--- src/rtl/rv32m_iter_divider_pkg.sv ---
// Shared encodings for the RV32M iterative divider: funct3[1:0] op codes,
// FSM state encodings and the per-operation context latched at start.
package rv32m_iter_divider_pkg;

    typedef enum logic [1:0] {
        DIV_OP_DIV  = 2'b00,
        DIV_OP_DIVU = 2'b01,
        DIV_OP_REM  = 2'b10,
        DIV_OP_REMU = 2'b11
    } div_op_e;

    typedef enum logic [1:0] {
        DIV_IDLE = 2'b00,
        DIV_RUN  = 2'b01,
        DIV_DONE = 2'b10
    } div_state_e;

    // Everything needed at the end of the iteration to pick and sign-fix the result.
    typedef struct packed {
        logic is_rem;
        logic q_neg;
        logic r_neg;
    } div_ctx_t;

    function automatic logic div_op_signed(input logic [1:0] op);
        return (op == DIV_OP_DIV) || (op == DIV_OP_REM);
    endfunction

    function automatic logic div_op_rem(input logic [1:0] op);
        return (op == DIV_OP_REM) || (op == DIV_OP_REMU);
    endfunction

endpackage

--- src/rtl/rv32m_iter_divider_div_step.sv ---
// One restoring radix-2 division step on magnitudes: shift {rem,quo} left,
// subtract the divisor when it fits and shift the outcome into the quotient.
module rv32m_iter_divider_div_step #(
    parameter int WIDTH = 32
) (
    input  logic [WIDTH:0]   rem_in,
    input  logic [WIDTH-1:0] quo_in,
    input  logic [WIDTH-1:0] divisor,
    output logic [WIDTH:0]   rem_out,
    output logic [WIDTH-1:0] quo_out
);

    logic [WIDTH+1:0] shifted;
    logic [WIDTH+1:0] diff;
    logic             fits;

    // One extra guard bit so the borrow of the trial subtraction is explicit.
    assign shifted = {rem_in, quo_in[WIDTH-1]};
    assign diff    = shifted - {2'b00, divisor};
    assign fits    = ~diff[WIDTH+1];

    assign rem_out = fits ? diff[WIDTH:0] : shifted[WIDTH:0];
    assign quo_out = {quo_in[WIDTH-2:0], fits};

endmodule

--- src/rtl/rv32m_iter_divider.sv ---
// Iterative RV32M DIV/DIVU/REM/REMU unit: one restoring step per cycle,
// special cases resolved in one cycle, stalls the PC while a divide is pending.
module rv32m_iter_divider
    import rv32m_iter_divider_pkg::*;
#(
    parameter int WIDTH = 32
) (
    input  logic             CPU_clk,
    input  logic             CPU_rst_n,
    input  logic             div_start,
    input  logic [1:0]       div_op,
    input  logic [WIDTH-1:0] Op1,
    input  logic [WIDTH-1:0] Op2,
    output logic [WIDTH-1:0] div_result,
    output logic             div_done,
    output logic             div_busy,
    output logic             div_stall
);

    localparam int CNT_W = $clog2(WIDTH) + 1;

    div_state_e       state, state_nxt;
    logic [WIDTH:0]   rem_q, rem_nxt;
    logic [WIDTH-1:0] quo_q, quo_nxt;
    logic [WIDTH-1:0] dvsr_q;
    logic [CNT_W-1:0] cnt_q;
    div_ctx_t         ctx_q, ctx_in;

    logic             op_signed, op_rem;
    logic             dvsr_zero, sgn_ovf, special;
    logic [WIDTH-1:0] special_res;
    logic [WIDTH-1:0] op1_mag, op2_mag;
    logic             last_step;
    logic [WIDTH-1:0] quo_mag, rem_mag, final_res;
    logic             start_run, start_special, step_en;

    assign op_signed = div_op_signed(div_op);
    assign op_rem    = div_op_rem(div_op);

    // Architecturally defined results that bypass the iteration entirely.
    assign dvsr_zero = (Op2 == '0);
    assign sgn_ovf   = op_signed && (Op1 == {1'b1, {(WIDTH-1){1'b0}}}) && (Op2 == '1);
    assign special   = dvsr_zero | sgn_ovf;

    always_comb begin
        special_res = '0;
        if (dvsr_zero)
            special_res = op_rem ? Op1 : '1;
        else
            special_res = op_rem ? '0 : Op1;
    end

    assign op1_mag = (op_signed && Op1[WIDTH-1]) ? -Op1 : Op1;
    assign op2_mag = (op_signed && Op2[WIDTH-1]) ? -Op2 : Op2;

    assign ctx_in.is_rem = op_rem;
    assign ctx_in.q_neg  = op_signed & (Op1[WIDTH-1] ^ Op2[WIDTH-1]);
    assign ctx_in.r_neg  = op_signed & Op1[WIDTH-1];

    rv32m_iter_divider_div_step #(.WIDTH(WIDTH)) u_step (
        .rem_in  (rem_q),
        .quo_in  (quo_q),
        .divisor (dvsr_q),
        .rem_out (rem_nxt),
        .quo_out (quo_nxt)
    );

    assign last_step = (cnt_q == CNT_W'(1));
    assign quo_mag   = ctx_q.q_neg ? -quo_nxt : quo_nxt;
    assign rem_mag   = ctx_q.r_neg ? -rem_nxt[WIDTH-1:0] : rem_nxt[WIDTH-1:0];
    assign final_res = ctx_q.is_rem ? rem_mag : quo_mag;

    assign start_run     = (state == DIV_IDLE) && div_start && !special;
    assign start_special = (state == DIV_IDLE) && div_start && special;
    assign step_en       = (state == DIV_RUN) && div_start;

    // State register
    always_ff @(posedge CPU_clk or negedge CPU_rst_n) begin
        if (!CPU_rst_n)
            state <= DIV_IDLE;
        else
            state <= state_nxt;
    end

    // Next-state logic
    always_comb begin
        state_nxt = state;
        case (state)
            DIV_IDLE: begin
                if (div_start)
                    state_nxt = special ? DIV_DONE : DIV_RUN;
            end
            DIV_RUN: begin
                if (!div_start)
                    state_nxt = DIV_IDLE;
                else if (last_step)
                    state_nxt = DIV_DONE;
            end
            DIV_DONE: state_nxt = DIV_IDLE;
            default:  state_nxt = DIV_IDLE;
        endcase
    end

    // Output logic
    always_comb begin
        div_busy = 1'b0;
        div_done = 1'b0;
        case (state)
            DIV_RUN:  div_busy = 1'b1;
            DIV_DONE: div_done = 1'b1;
            default: ;
        endcase
    end

    assign div_stall = div_start & ~div_done & CPU_rst_n;

    // Iteration datapath; an abort simply leaves everything untouched.
    always_ff @(posedge CPU_clk or negedge CPU_rst_n) begin
        if (!CPU_rst_n) begin
            rem_q      <= '0;
            quo_q      <= '0;
            dvsr_q     <= '0;
            cnt_q      <= '0;
            ctx_q      <= '0;
            div_result <= '0;
        end else begin
            if (start_run) begin
                rem_q  <= '0;
                quo_q  <= op1_mag;
                dvsr_q <= op2_mag;
                cnt_q  <= CNT_W'(WIDTH);
                ctx_q  <= ctx_in;
            end else if (step_en) begin
                rem_q <= rem_nxt;
                quo_q <= quo_nxt;
                cnt_q <= cnt_q - CNT_W'(1);
            end

            if (start_special)
                div_result <= special_res;
            else if (step_en && last_step)
                div_result <= final_res;
        end
    end

endmodule
--- config.mk ---
export PLATFORM = asap7
export DESIGN_NAME = rv32m_iter_divider
export DESIGN_NICKNAME = d
export VERILOG_FILES = /design/src/rtl/rv32m_iter_divider_pkg.sv /design/src/rtl/rv32m_iter_divider_div_step.sv /design/src/rtl/rv32m_iter_divider.sv
export SDC_FILE = /design/constraint.sdc
export NUM_CORES = 1
export LEC_CHECK = 0
export ABC_AREA = 0
export BUFFER_PORTS_ARGS = -buffer_cell BUFx2_ASAP7_75t_R
export CORE_MARGIN = 2
export CORE_UTILIZATION = 25
export CORNER = TC
export DETAILED_ROUTE_END_ITERATION = 7
export PLACE_DENSITY = 0.5
export SLEW_MARGIN = 5
export SYNTH_ARGS = -nofsm -noshare
export SYNTH_HDL_FRONTEND = slang
export SYNTH_HIERARCHICAL = 1
export SYNTH_MINIMUM_KEEP_SIZE = 0
export SYNTH_SLANG_ARGS = --single-unit
--- constraint.sdc ---
# times in ps, capacitances in fF
create_clock -name CPU_clk -period 809 [get_ports CPU_clk]
set_input_delay 40.45 -clock CPU_clk [delete_from_list [all_inputs] [get_ports CPU_clk]]
set_output_delay 40.45 -clock CPU_clk [all_outputs]
set_load 2 [all_outputs]
==> results of run 1 <==
-- layout make-up --
class	instances	area, um^2	share of cell area [%]
clock buffers	20	5.79	2.43
clock inverters	11	1.25	0.527
inverters	199	8.72	3.66
multi-input cells	1251	143	59.9
flip-flops and latches	140	53.1	22.3
well taps	268	7.81	3.28
tie cells	140	6.12	2.57
repair buffers	167	12.7	5.33
-- worst min path at each step --
stage               slack (ps)        endpoint  cells after the start
detailed placement          58  div_result[24]                      1
global route               0.2        quo_q[0]                      3
finish                       5        quo_q[2]                      4
global placement            58      dvsr_q[27]                      1
CTS                          2        quo_q[3]                      4
floorplan                   19        cnt_q[0]                      0
-- cells in the final DEF (no fill, tap or decap), types with 11 or more instances in the layout --
master	count
OA31x2	16
NAND2x1	128
BUFx16f	16
AOI21x1	55
XOR2x2	37
OA22x2	24
NOR2x1	27
OAI21x1	25
OA21x2	135
OR3x1	91
AO221x1	12
OR4x1	54
OR5x1	18
XNOR2x2	124
AND4x1	31
INVx1	198
OA211x2	89
AND3x1	56
AO31x2	11
BUFx3	19
OR2x2	36
DFFASRHQNx1	140
AO21x1	101
TIEHIx1	140
BUFx2	145
AND2x2	82
MAJx2	19
XNOR2x1	29
-- where the power goes --
group	switching [mW]	leakage [nW]	internal, mW	total, mW
Sequential	0.0452	24.1	0.309	0.354
Clock	0.106	10.4	0.159	0.264
Combinational	0.755	139	0.701	1.46
-- worst min-delay path, cell delays in order --
cell     delay (ps)
BUFx2            13
BUFx2            20
XNOR2x2          23
AOI21x1           8
-- logic make-up (layout without fill, tap and decap cells) --
kind of cell / Yosys count / after routing
AOI/OAI and AO/OA: 498 / 498
other: 1 / 140
xor gates and xnor gates: 190 / 190
DFF: 140 / 140
buffers and inverters: 332 / 397
and+or+nand+nor: 543 / 543
adders and majority gates: 20 / 20
-- metrics by stage --
stage	instance area [um^2]	instances	setup slack, ps	total power, mW
after floorplan	221	1863	109	1.64
after global placement	228	2123	52.3	1.80
after detailed placement	228	2123	47.9	1.81
after CTS	238	2194	46.4	2.08
after global routing	238	2196	15.8	2.16
final	238	2196	26.9	2.07
-- sequential cells by signal (all words and copies together) (netlist names) --
register	flops
cnt_q	6
div_result	32
state	2
rem_q	33
dvsr_q	32
ctx_q	3
quo_q	32
-- layer usage --
| metal | routed length (um) | vias up |
|---|---|---|
| M7 | 15 | - |
| M6 | 10 | 4 |
| M5 | 217 | 5 |
| M4 | 420 | 138 |
| M3 | 3120 | 855 |
| M2 | 2320 | 9661 |
| M1 | - | 6169 |
-- synth_stat cells (all sizes together), types with 24 or more instances --
library cell  instances  share of area, %
NAND2               128               5.2
AND2                 82               3.3
AND4                 31               1.5
OA21                135               6.4
OA22                 24               1.6
BUF                 133               4.7
DFFASRHQN           140                25
AOI21                55               3.0
NOR2                 29               1.2
XNOR2               153                12
OR4                  54               2.6
OA211                89               4.8
AO21                101               4.1
INV                 199               4.1
XOR2                 37               2.8
OR3                  92               3.8
AND3                 56               2.3
OAI21                25               1.4
OR2                  37               1.5
==> metrics, run 1 <==
M2 usage=14.4%; CP max-delay cell=OR5x1; RSZ-0062 raised after global routing=no; grt M3 use=13.6%; # DRC=0; worst r2r src=rem_q[3]; CTS max path bufs=2; Synth Warn #=33; Critical Path Fanout Max=25; Layout Utilization=28.2%; Area Growth Syn to Fin=10.9%; compound-cell area share of the yosys netlist=27.2%; core area=844 um^2; r2r setup slk=27 ps; cts repair resizes=0; top_reg_cell synth=DFFASRHQNx1; FILL cells=4,025; htree depth=4; Power Density=8710 nW/um^2; most used cell, CP=OA211x2; hold buffer count at cts=40; reg2reg path depth=17; adder-cell share of the synthesized area=1.26%; fin nets=1,986; number of max-cap violations=0; Worst setup endpoint=div_result[21]; Post-CTS Repair Setup Buffers=0; vias per inst=7.66; hold wc startpoint=Op1[2]; Syn Area/Cell=0.125 um^2; Slew headroom=25.3%; Fin. Hold Viols=0; Hold/Removal Path Class=input port to flip-flop; first-pass GRT wire length=8970 um; total grt overflow=0; total CTS buffers=17; CP top delay family=simple AND/OR/NAND/NOR gates; skew final=13.1 ps; crit end category=flip-flop; clock slew seen by the registers of the worst setup and hold paths=14 ps; XOR/XNOR share of the synthesized area=14.4%; critical path depth=17; Gate Count Post-Synth=1,724; flops & latches, synth=140; First-pass DRT Iterations=4; Crit path required time=865 ps; slowest cell delay on critical path=77 ps; die area=1110 um^2; sequential element share of the synthesized area=24.7%; diode count=0; FP Rows=107; Final Max Tran Viols=0; Worst Tran Pin Value=239 ps; PortBufs=103; Top Usage Layer GRT=M2; Die H=33.3 um; Netlist cell types=46; Die Width=33.3 um; CP bufs+invs=1; Setup violations, final=0; largest family of logic cells by synthesized area=compound AO/OA/AOI/OAI gates; initial drt markers=444; crit path cell chain=INVx1 > XNOR2x1 > OA211x2 > OA31x2 > OA211x2 > OA21x2 > OA211x2 > OA21x2 > OR3x1 > XNOR2x1 > OR5x1 > OR4x1 > OR2x2 > AND4x1 > OR4x1 > OR3x1 > AOI22x1; critical path launch point type=flip-flop; Hold Slack=5.35 ps; Post-Syn Area=215 um^2; worst-skew pair later-pin latency=87 ps; GRT Overall Usage=6.50%; simple-gate portion of the synthesized area=23.6%; Critical Path Source=rem_q[3]; Final Critical Period=782 ps; final wirelength=6100 um; clk sinks=140; VDD IR max=0.00273 V; via count=16,800; CTS tree=built; DRT antenna net count=0; largest net degree at the start of global routing=80; Worst EP arrival=839 ps; setup TNS=0 ps; CTS root buf=BUFx8; maximum clock rate=1280 MHz; vias in the first global route=14,900; HPWL Detailed=4720 um; Leakage Power=173 nW; ratio of cells with drive above 1 in the final layout=40.6%; Post-synth ARST share=100%; reg-to-reg endpoint=div_result[21]; Tcrit/Tclk final=96.7%; status=complete, no violations; M4 Usage GRT=1.36%; post-DR wirelength/cell=2.78 um; CP Class=flip-flop to flip-flop; io pins=104; GP Congestion=0.582; initial core utilization=25.4%
No activity file was read; power rests on OpenSTA's default activity.
==> run 2: changes to the inputs <==
--- a/config.mk
+++ b/config.mk
@@ -6,7 +6,7 @@
 export NUM_CORES = 1
 export LEC_CHECK = 0
 export ABC_AREA = 0
-export BUFFER_PORTS_ARGS = -buffer_cell BUFx2_ASAP7_75t_R
+export BUFFER_PORTS_ARGS = -buffer_cell BUFx4_ASAP7_75t_R
 export CORE_MARGIN = 2
 export CORE_UTILIZATION = 25
 export CORNER = TC
==> constraint.sdc (replaced) <==
# times in ps, capacitances in fF
create_clock -name CPU_clk -period 790 [get_ports CPU_clk]
set_input_delay 39.5 -clock CPU_clk [delete_from_list [all_inputs] [get_ports CPU_clk]]
set_output_delay 39.5 -clock CPU_clk [all_outputs]
set_load 2 [all_outputs]
==> run 2 against run 1 <==
  * Via count about the same
  * Die area is the same
  * Sequential power rose by 3%
  * Worst setup slack improved by 11 ps
  * Total power grew 2.9%
  * Largest power group unchanged
==> metrics, run 2 (synthesized netlist as in run 1, its figures left out) <==
status=complete, no violations; final wirelength=6110 um (+0.11%); die area=1110 um^2 (unchanged); Hold/Removal Path Class=input port to flip-flop; Leakage Power=178 nW (+3.0%); vias per inst=7.70 (+0.41%); switching share of power=43.5% (-0.24 points); cts repair resizes=0 (unchanged); worst-skew pair later-pin latency=83 ps (-4 ps); CP max-delay cell=DFFASRHQNx1; clock share of power=12.6% (about the same); crit path cell chain=INVx1 > XNOR2x2 > AND2x2 > AND3x1 > OA31x2 > OA21x2 > OA211x2 > NOR3x1 > BUFx3 > OR3x1 > XNOR2x1 > OR4x1 > OR4x1 > OR2x2 > AND4x1 > OR4x1 > OR3x1 > AOI22x1; ratio of cells with drive above 1 in the final layout=40.3% (-0.28 points); first-pass GRT wire length=8990 um (+0.26%); CTS root buf=BUFx8; largest net degree at the start of global routing=100 (+25%); VDD IR max=0.00294 V (+7.6%); FP Rows=107 (unchanged); RSZ-0062 raised after global routing=no; DRT antenna net count=0 (unchanged); maximum clock rate=1330 MHz (+4.0%); Final Max Tran Viols=0 (unchanged); clock slew seen by the registers of the worst setup and hold paths=14 ps (about the same); clk sinks=140 (unchanged); Crit path required time=845 ps (-20 ps); First-pass DRT Iterations=5 (+1); max FFs per register=33 (unchanged); # DRC=0 (unchanged); CP Class=flip-flop to flip-flop; core area=844 um^2 (unchanged); initial drt markers=428 (-3.6%); GRT Overall Usage=6.50% (about the same); Worst Tran Pin Value=272 ps (+33.0 ps); Area Growth Syn to Fin=11.9%; Final Critical Period=752 ps (-29.9 ps); HPWL Detailed=4710 um (-0.22%); Pint=1.21 mW (+3.3%); sw power=0.927 mW (+2.3%); Fin. Hold Viols=0 (unchanged); GP Congestion=0.564 (-3.1%); via count=16,800 (-0.0059%); Worst EP arrival=807 ps (-31 ps); critical path launch point type=flip-flop; Die Width=33.3 um (unchanged); PortBufs=103 (unchanged); crit end category=flip-flop; Die H=33.3 um (unchanged); total CTS buffers=17 (unchanged); io pins=104 (unchanged); most frequent cells in the layout=INVx1, DFFASRHQNx1, TIEHIx1; CTS max path bufs=2 (unchanged); commonest non-fill, non-tap cell in the layout=INVx1; htree depth=4 (unchanged); Slew headroom=15.0% (-10 points); CTS tree=built; number of max-cap violations=0 (unchanged); initial core utilization=25.4% (unchanged); total grt overflow=0 (unchanged); slowest cell delay on critical path=63 ps (-14 ps); Critical Path Fanout Max=19 (-24%); largest register by flop count=rem_q; Seq pwr share=17.0% (about the same); Tcrit/Tclk final=95.2% (-1.5 points); post-DR wirelength/cell=2.79 um (+0.53%); diode count=0 (unchanged); Hold Slack=5.83 ps (+0.474 ps); Setup violations, final=0 (unchanged); most used cell, CP=OR4x1; Logic pwr share=70.4% (+0.2 points); hold depth=4 (unchanged); Power Density=8880 nW/um^2 (+1.9%); skew final=8.05 ps (-5.01 ps); reg2reg path depth=18 (+1); fin nets=1,976 (-0.50%); vias in the first global route=14,800 (-0.47%); setup TNS=0 ps (unchanged)
## run 2: changes by cell type in the layout (fill, tap and decap cells not counted), sizes merged
| cell | before | now |
|---|---|---|
| BUF | 187 | 175 |
| INV | 209 | 212 |
## run 2: per-stage QoR
stage	util [%]	power [mW]	cells	cell area, um^2	worst slack, ps
final	28.5	2.13	2187	240	37.8
after global routing	28.5	2.22	2187	240	18.5
after CTS	28.5	2.14	2187	240	45.3
after detailed placement	27.3	1.87	2120	231	49.3
after global placement	27.3	1.86	2120	231	55.2
after floorplan	-	1.68	1863	221	90.3
## run 2: layer usage
metal / part of all wire (%) / wire (um) / global-route usage [%]
M2: 39 / 2370 / 14.5
M3: 51 / 3090 / 13.6
M4: 6.9 / 420 / 1.46
M5: 3.7 / 224 / 1.89
M6: 0.033 / 2 / 0
M7: 0 / 0 / 0
## run 2: power by group through the flow
stage	Combinational [mW]	Sequential [mW]	Clock, mW
6_report	1.50	0.363	0.270
5_1_grt	1.57	0.368	0.281
4_1_cts	1.51	0.363	0.273
3_5_place_dp	1.50	0.367	0
3_3_place_gp	1.50	0.366	0
2_1_floorplan	1.32	0.359	0
## run 2: worst max-delay path: cells and delay by family, from the launching register on
| family | cells | cell delay [ps] |
|---|---|---|
| DFF | 1 | 63 |
| and+or+nand+nor | 10 | 379 |
| xor gates and xnor gates | 2 | 72 |
| AOI/OAI and AO/OA | 4 | 108 |
| buffers and inverters | 2 | 97 |
## run 2: final timing paths
kind,from,end,slack (ps)
worst max-delay path,rem_q[14],div_result[21],38
max in group asynchronous,CPU_rst_n,ctx_q[2],683
worst min-delay path,Op2[12],dvsr_q[12],6
worst min register to register,dvsr_q[27],dvsr_q[27],59
worst max register to register,rem_q[14],div_result[21],38
min in group asynchronous,CPU_rst_n,dvsr_q[10],13
## run 2: final cells by class
class	count	area [um^2]
Clock inverter	14	1.60
Tap cell	268	7.81
Fill cell	4019	604
Tie cell	140	6.12
Multi-Input combinational cell	1251	143
Timing Repair Buffer	157	14.8
Clock buffer	18	5.48
Inverter	199	8.72
Sequential cell	140	53.1
## run 2: repair_timing
item	CTS	global route
setup buffers	0	0
setup endpoints to repair	0	0
hold endpoints to repair	75	0
hold buffers	35	0
==> run 3: changes to the inputs <==
--- a/config.mk
+++ b/config.mk
@@ -7,7 +7,7 @@
 export LEC_CHECK = 0
 export ABC_AREA = 0
 export BUFFER_PORTS_ARGS = -buffer_cell BUFx4_ASAP7_75t_R
-export CORE_MARGIN = 2
+export CORE_MARGIN = 1
 export CORE_UTILIZATION = 25
 export CORNER = TC
 export DETAILED_ROUTE_END_ITERATION = 7
==> run 3 against run 2 <==
  * Sequential power about the same
  * Non-clock buffer count up 13
  * Global-route usage increased by 0.80 points
  * Wire length fell by 2.5%
  * Register-to-register slack improved by 11 ps
  * Clock-buffer cell count is 2 higher
  * Clock skew increased by 1.1 ps
  * Sequential share of layout area down 0.18 points
  * Final area increased by 0.83%
  * Critical endpoint is now div_result[27]
==> metrics, run 3 (synthesized netlist as in run 1, its figures left out) <==
vias in the first global route=14,900 (+0.36%); CP max-delay cell=DFFASRHQNx1; Final Critical Period=741 ps (-11.0 ps); Seq pwr share=17.0% (about the same); clock slew seen by the registers of the worst setup and hold paths=13 ps (about the same); Power Density=8820 nW/um^2 (-0.63%); Post-CTS Repair Setup Buffers=0 (unchanged); status=complete, no violations; total grt overflow=0 (unchanged); switching share of power=43.1% (-0.38 points); Tcrit/Tclk final=93.8% (-1.4 points); HPWL Detailed=4550 um (-3.3%); commonest non-fill, non-tap cell in the layout=INVx1; post-DR wirelength/cell=2.70 um (-3.2%); hold buffer count at cts=37 (+5.7%); Hold Slack=6.27 ps (+0.439 ps); M2 usage=16.7% (+2.1 points); placed insts=2,131 (+0.52%); vias per inst=7.67 (-0.31%); CTS root buf=BUFx8; maximum clock rate=1350 MHz (+1.5%); fin cells=2,203 (+0.73%); most used cell, CP=OA211x2; htree depth=4 (unchanged); Slew headroom=19.7% (+4.7 points); clock share of power=12.6% (about the same); number of max-cap violations=0 (unchanged); diode count=0 (unchanged); Leakage Power=181 nW (+1.7%); final wirelength=5950 um (-2.5%); VDD IR max=0.00254 V (-14%); skew final=9.20 ps (+1.15 ps); Layout Utilization=28.4% (-0.082 points); Worst Tran Pin Value=257 ps (-15.1 ps); fin nets=1,989 (+0.66%); GP Congestion=0.584 (+3.4%); first-pass GRT wire length=8780 um (-2.4%); Setup violations, final=0 (unchanged); CP Class=flip-flop to flip-flop; Pint=1.22 mW (+0.86%); Area Growth Syn to Fin=12.9%; GRT Overall Usage=7.30% (+0.80 points); total CTS buffers=17 (unchanged); initial drt markers=418 (-2.3%); sw power=0.921 mW (-0.68%); Critical Path Fanout Max=18 (-1); First-pass DRT Iterations=6 (+1); Placed Area=232 um^2 (+0.42%); critical path launch point type=flip-flop; DRT antenna net count=0 (unchanged); RSZ-0062 raised after global routing=no; Die Width=31.3 um (-6.0%); Final Power=2.14 mW (+0.19%); Hold/Removal Path Class=input port to flip-flop; PortBufs=103 (unchanged); die area=980 um^2 (-12%); most frequent cells in the layout=INVx1, DFFASRHQNx1, TIEHIx1; cts repair resizes=0 (unchanged); CTS tree=built; largest register by flop count=rem_q; setup TNS=0 ps (unchanged); worst-skew pair later-pin latency=85 ps (+2 ps); Top Usage Layer GRT=M2; min setup slack post-route=48.8 ps (+11.0 ps); FP Rows=108 (+0.93%); Final Max Tran Viols=0 (unchanged); Crit path required time=851 ps (+6 ps); clk sinks=140 (unchanged); slowest cell delay on critical path=63 ps (about the same); io pins=104 (unchanged); initial core utilization=25.2% (-0.28 points); cell area after layout=242 um^2 (+0.83%); max FFs per register=33 (unchanged); # DRC=0 (unchanged); core area=853 um^2 (+1.1%); Fin. Hold Viols=0 (unchanged); crit path cell chain=INVx1 > XNOR2x1 > OA211x2 > OA31x2 > OA211x2 > OA21x2 > OA211x2 > NOR3x1 > BUFx3 > OR3x1 > XNOR2x1 > OR5x1 > OR4x1 > OA21x2 > AO21x1 > XOR2x2 > OA211x2 > OA22x2; pre-CTS WS=55.4 ps (+6.09 ps); crit end category=flip-flop; CTS max path bufs=2 (unchanged); grt M3 use=15.3% (+1.7 points); via count=16,900 (+0.42%); Logic pwr share=70.5% (about the same); Die H=31.3 um (-6.0%); largest net degree at the start of global routing=109 (+9.0%); Worst EP arrival=802 ps (-5 ps); M4 Usage GRT=1.81% (+0.35 points); ratio of cells with drive above 1 in the final layout=40.7% (+0.40 points)
run 3: layout make-up:
| type | count | area (um^2) |
|---|---|---|
| Timing Repair Buffer | 170 | 16.8 |
| Multi-Input combinational cell | 1251 | 143 |
| Sequential cell | 140 | 53.1 |
| Inverter | 199 | 8.72 |
| Tap cell | 271 | 7.90 |
| Clock buffer | 20 | 5.76 |
| Tie cell | 140 | 6.12 |
| Fill cell | 3904 | 611 |
| Clock inverter | 12 | 1.27 |
run 3: worst paths after layout:
| kind | start | slack [ps] | to | depth (start not counted) |
|---|---|---|---|---|
| worst max-delay path | rem_q[3] | 49 | div_result[27] | 18 |
| worst min-delay path | div_op[1] | 6 | ctx_q[2] | 3 |
| worst max register to register | rem_q[3] | 49 | div_result[27] | 18 |
| worst min register to register | div_result[24] | 58 | div_result[24] | 1 |
| max in group asynchronous | CPU_rst_n | 662 | rem_q[26] | 6 |
| min in group asynchronous | CPU_rst_n | 7 | rem_q[3] | 4 |
run 3: critical path, delay by kind of cell (launching register included):
family	cells	cell delay [ps]
compound gates	9	257
simple gates	4	196
xor+xnor	3	108
buf+inv	2	93
flops	1	63
run 3: metal layers:
metal | wire (um) | vias up | part of all wire [%]
M7 | 0 | - | 0
M6 | 0 | 0 | 0
M5 | 140 | 0 | 2.4
M4 | 425 | 113 | 7.1
M3 | 3040 | 853 | 51
M2 | 2340 | 9754 | 39
M1 | - | 6182 | -
run 3: power groups by stage:
| stage | sequential [mW] | clock (mW) | combinational, mW |
|---|---|---|---|
| 2_1_floorplan | 0.359 | 0 | 1.32 |
| 3_3_place_gp | 0.367 | 0 | 1.49 |
| 3_5_place_dp | 0.367 | 0 | 1.50 |
| 4_1_cts | 0.363 | 0.272 | 1.51 |
| 5_1_grt | 0.367 | 0.280 | 1.57 |
| 6_report | 0.362 | 0.269 | 1.51 |
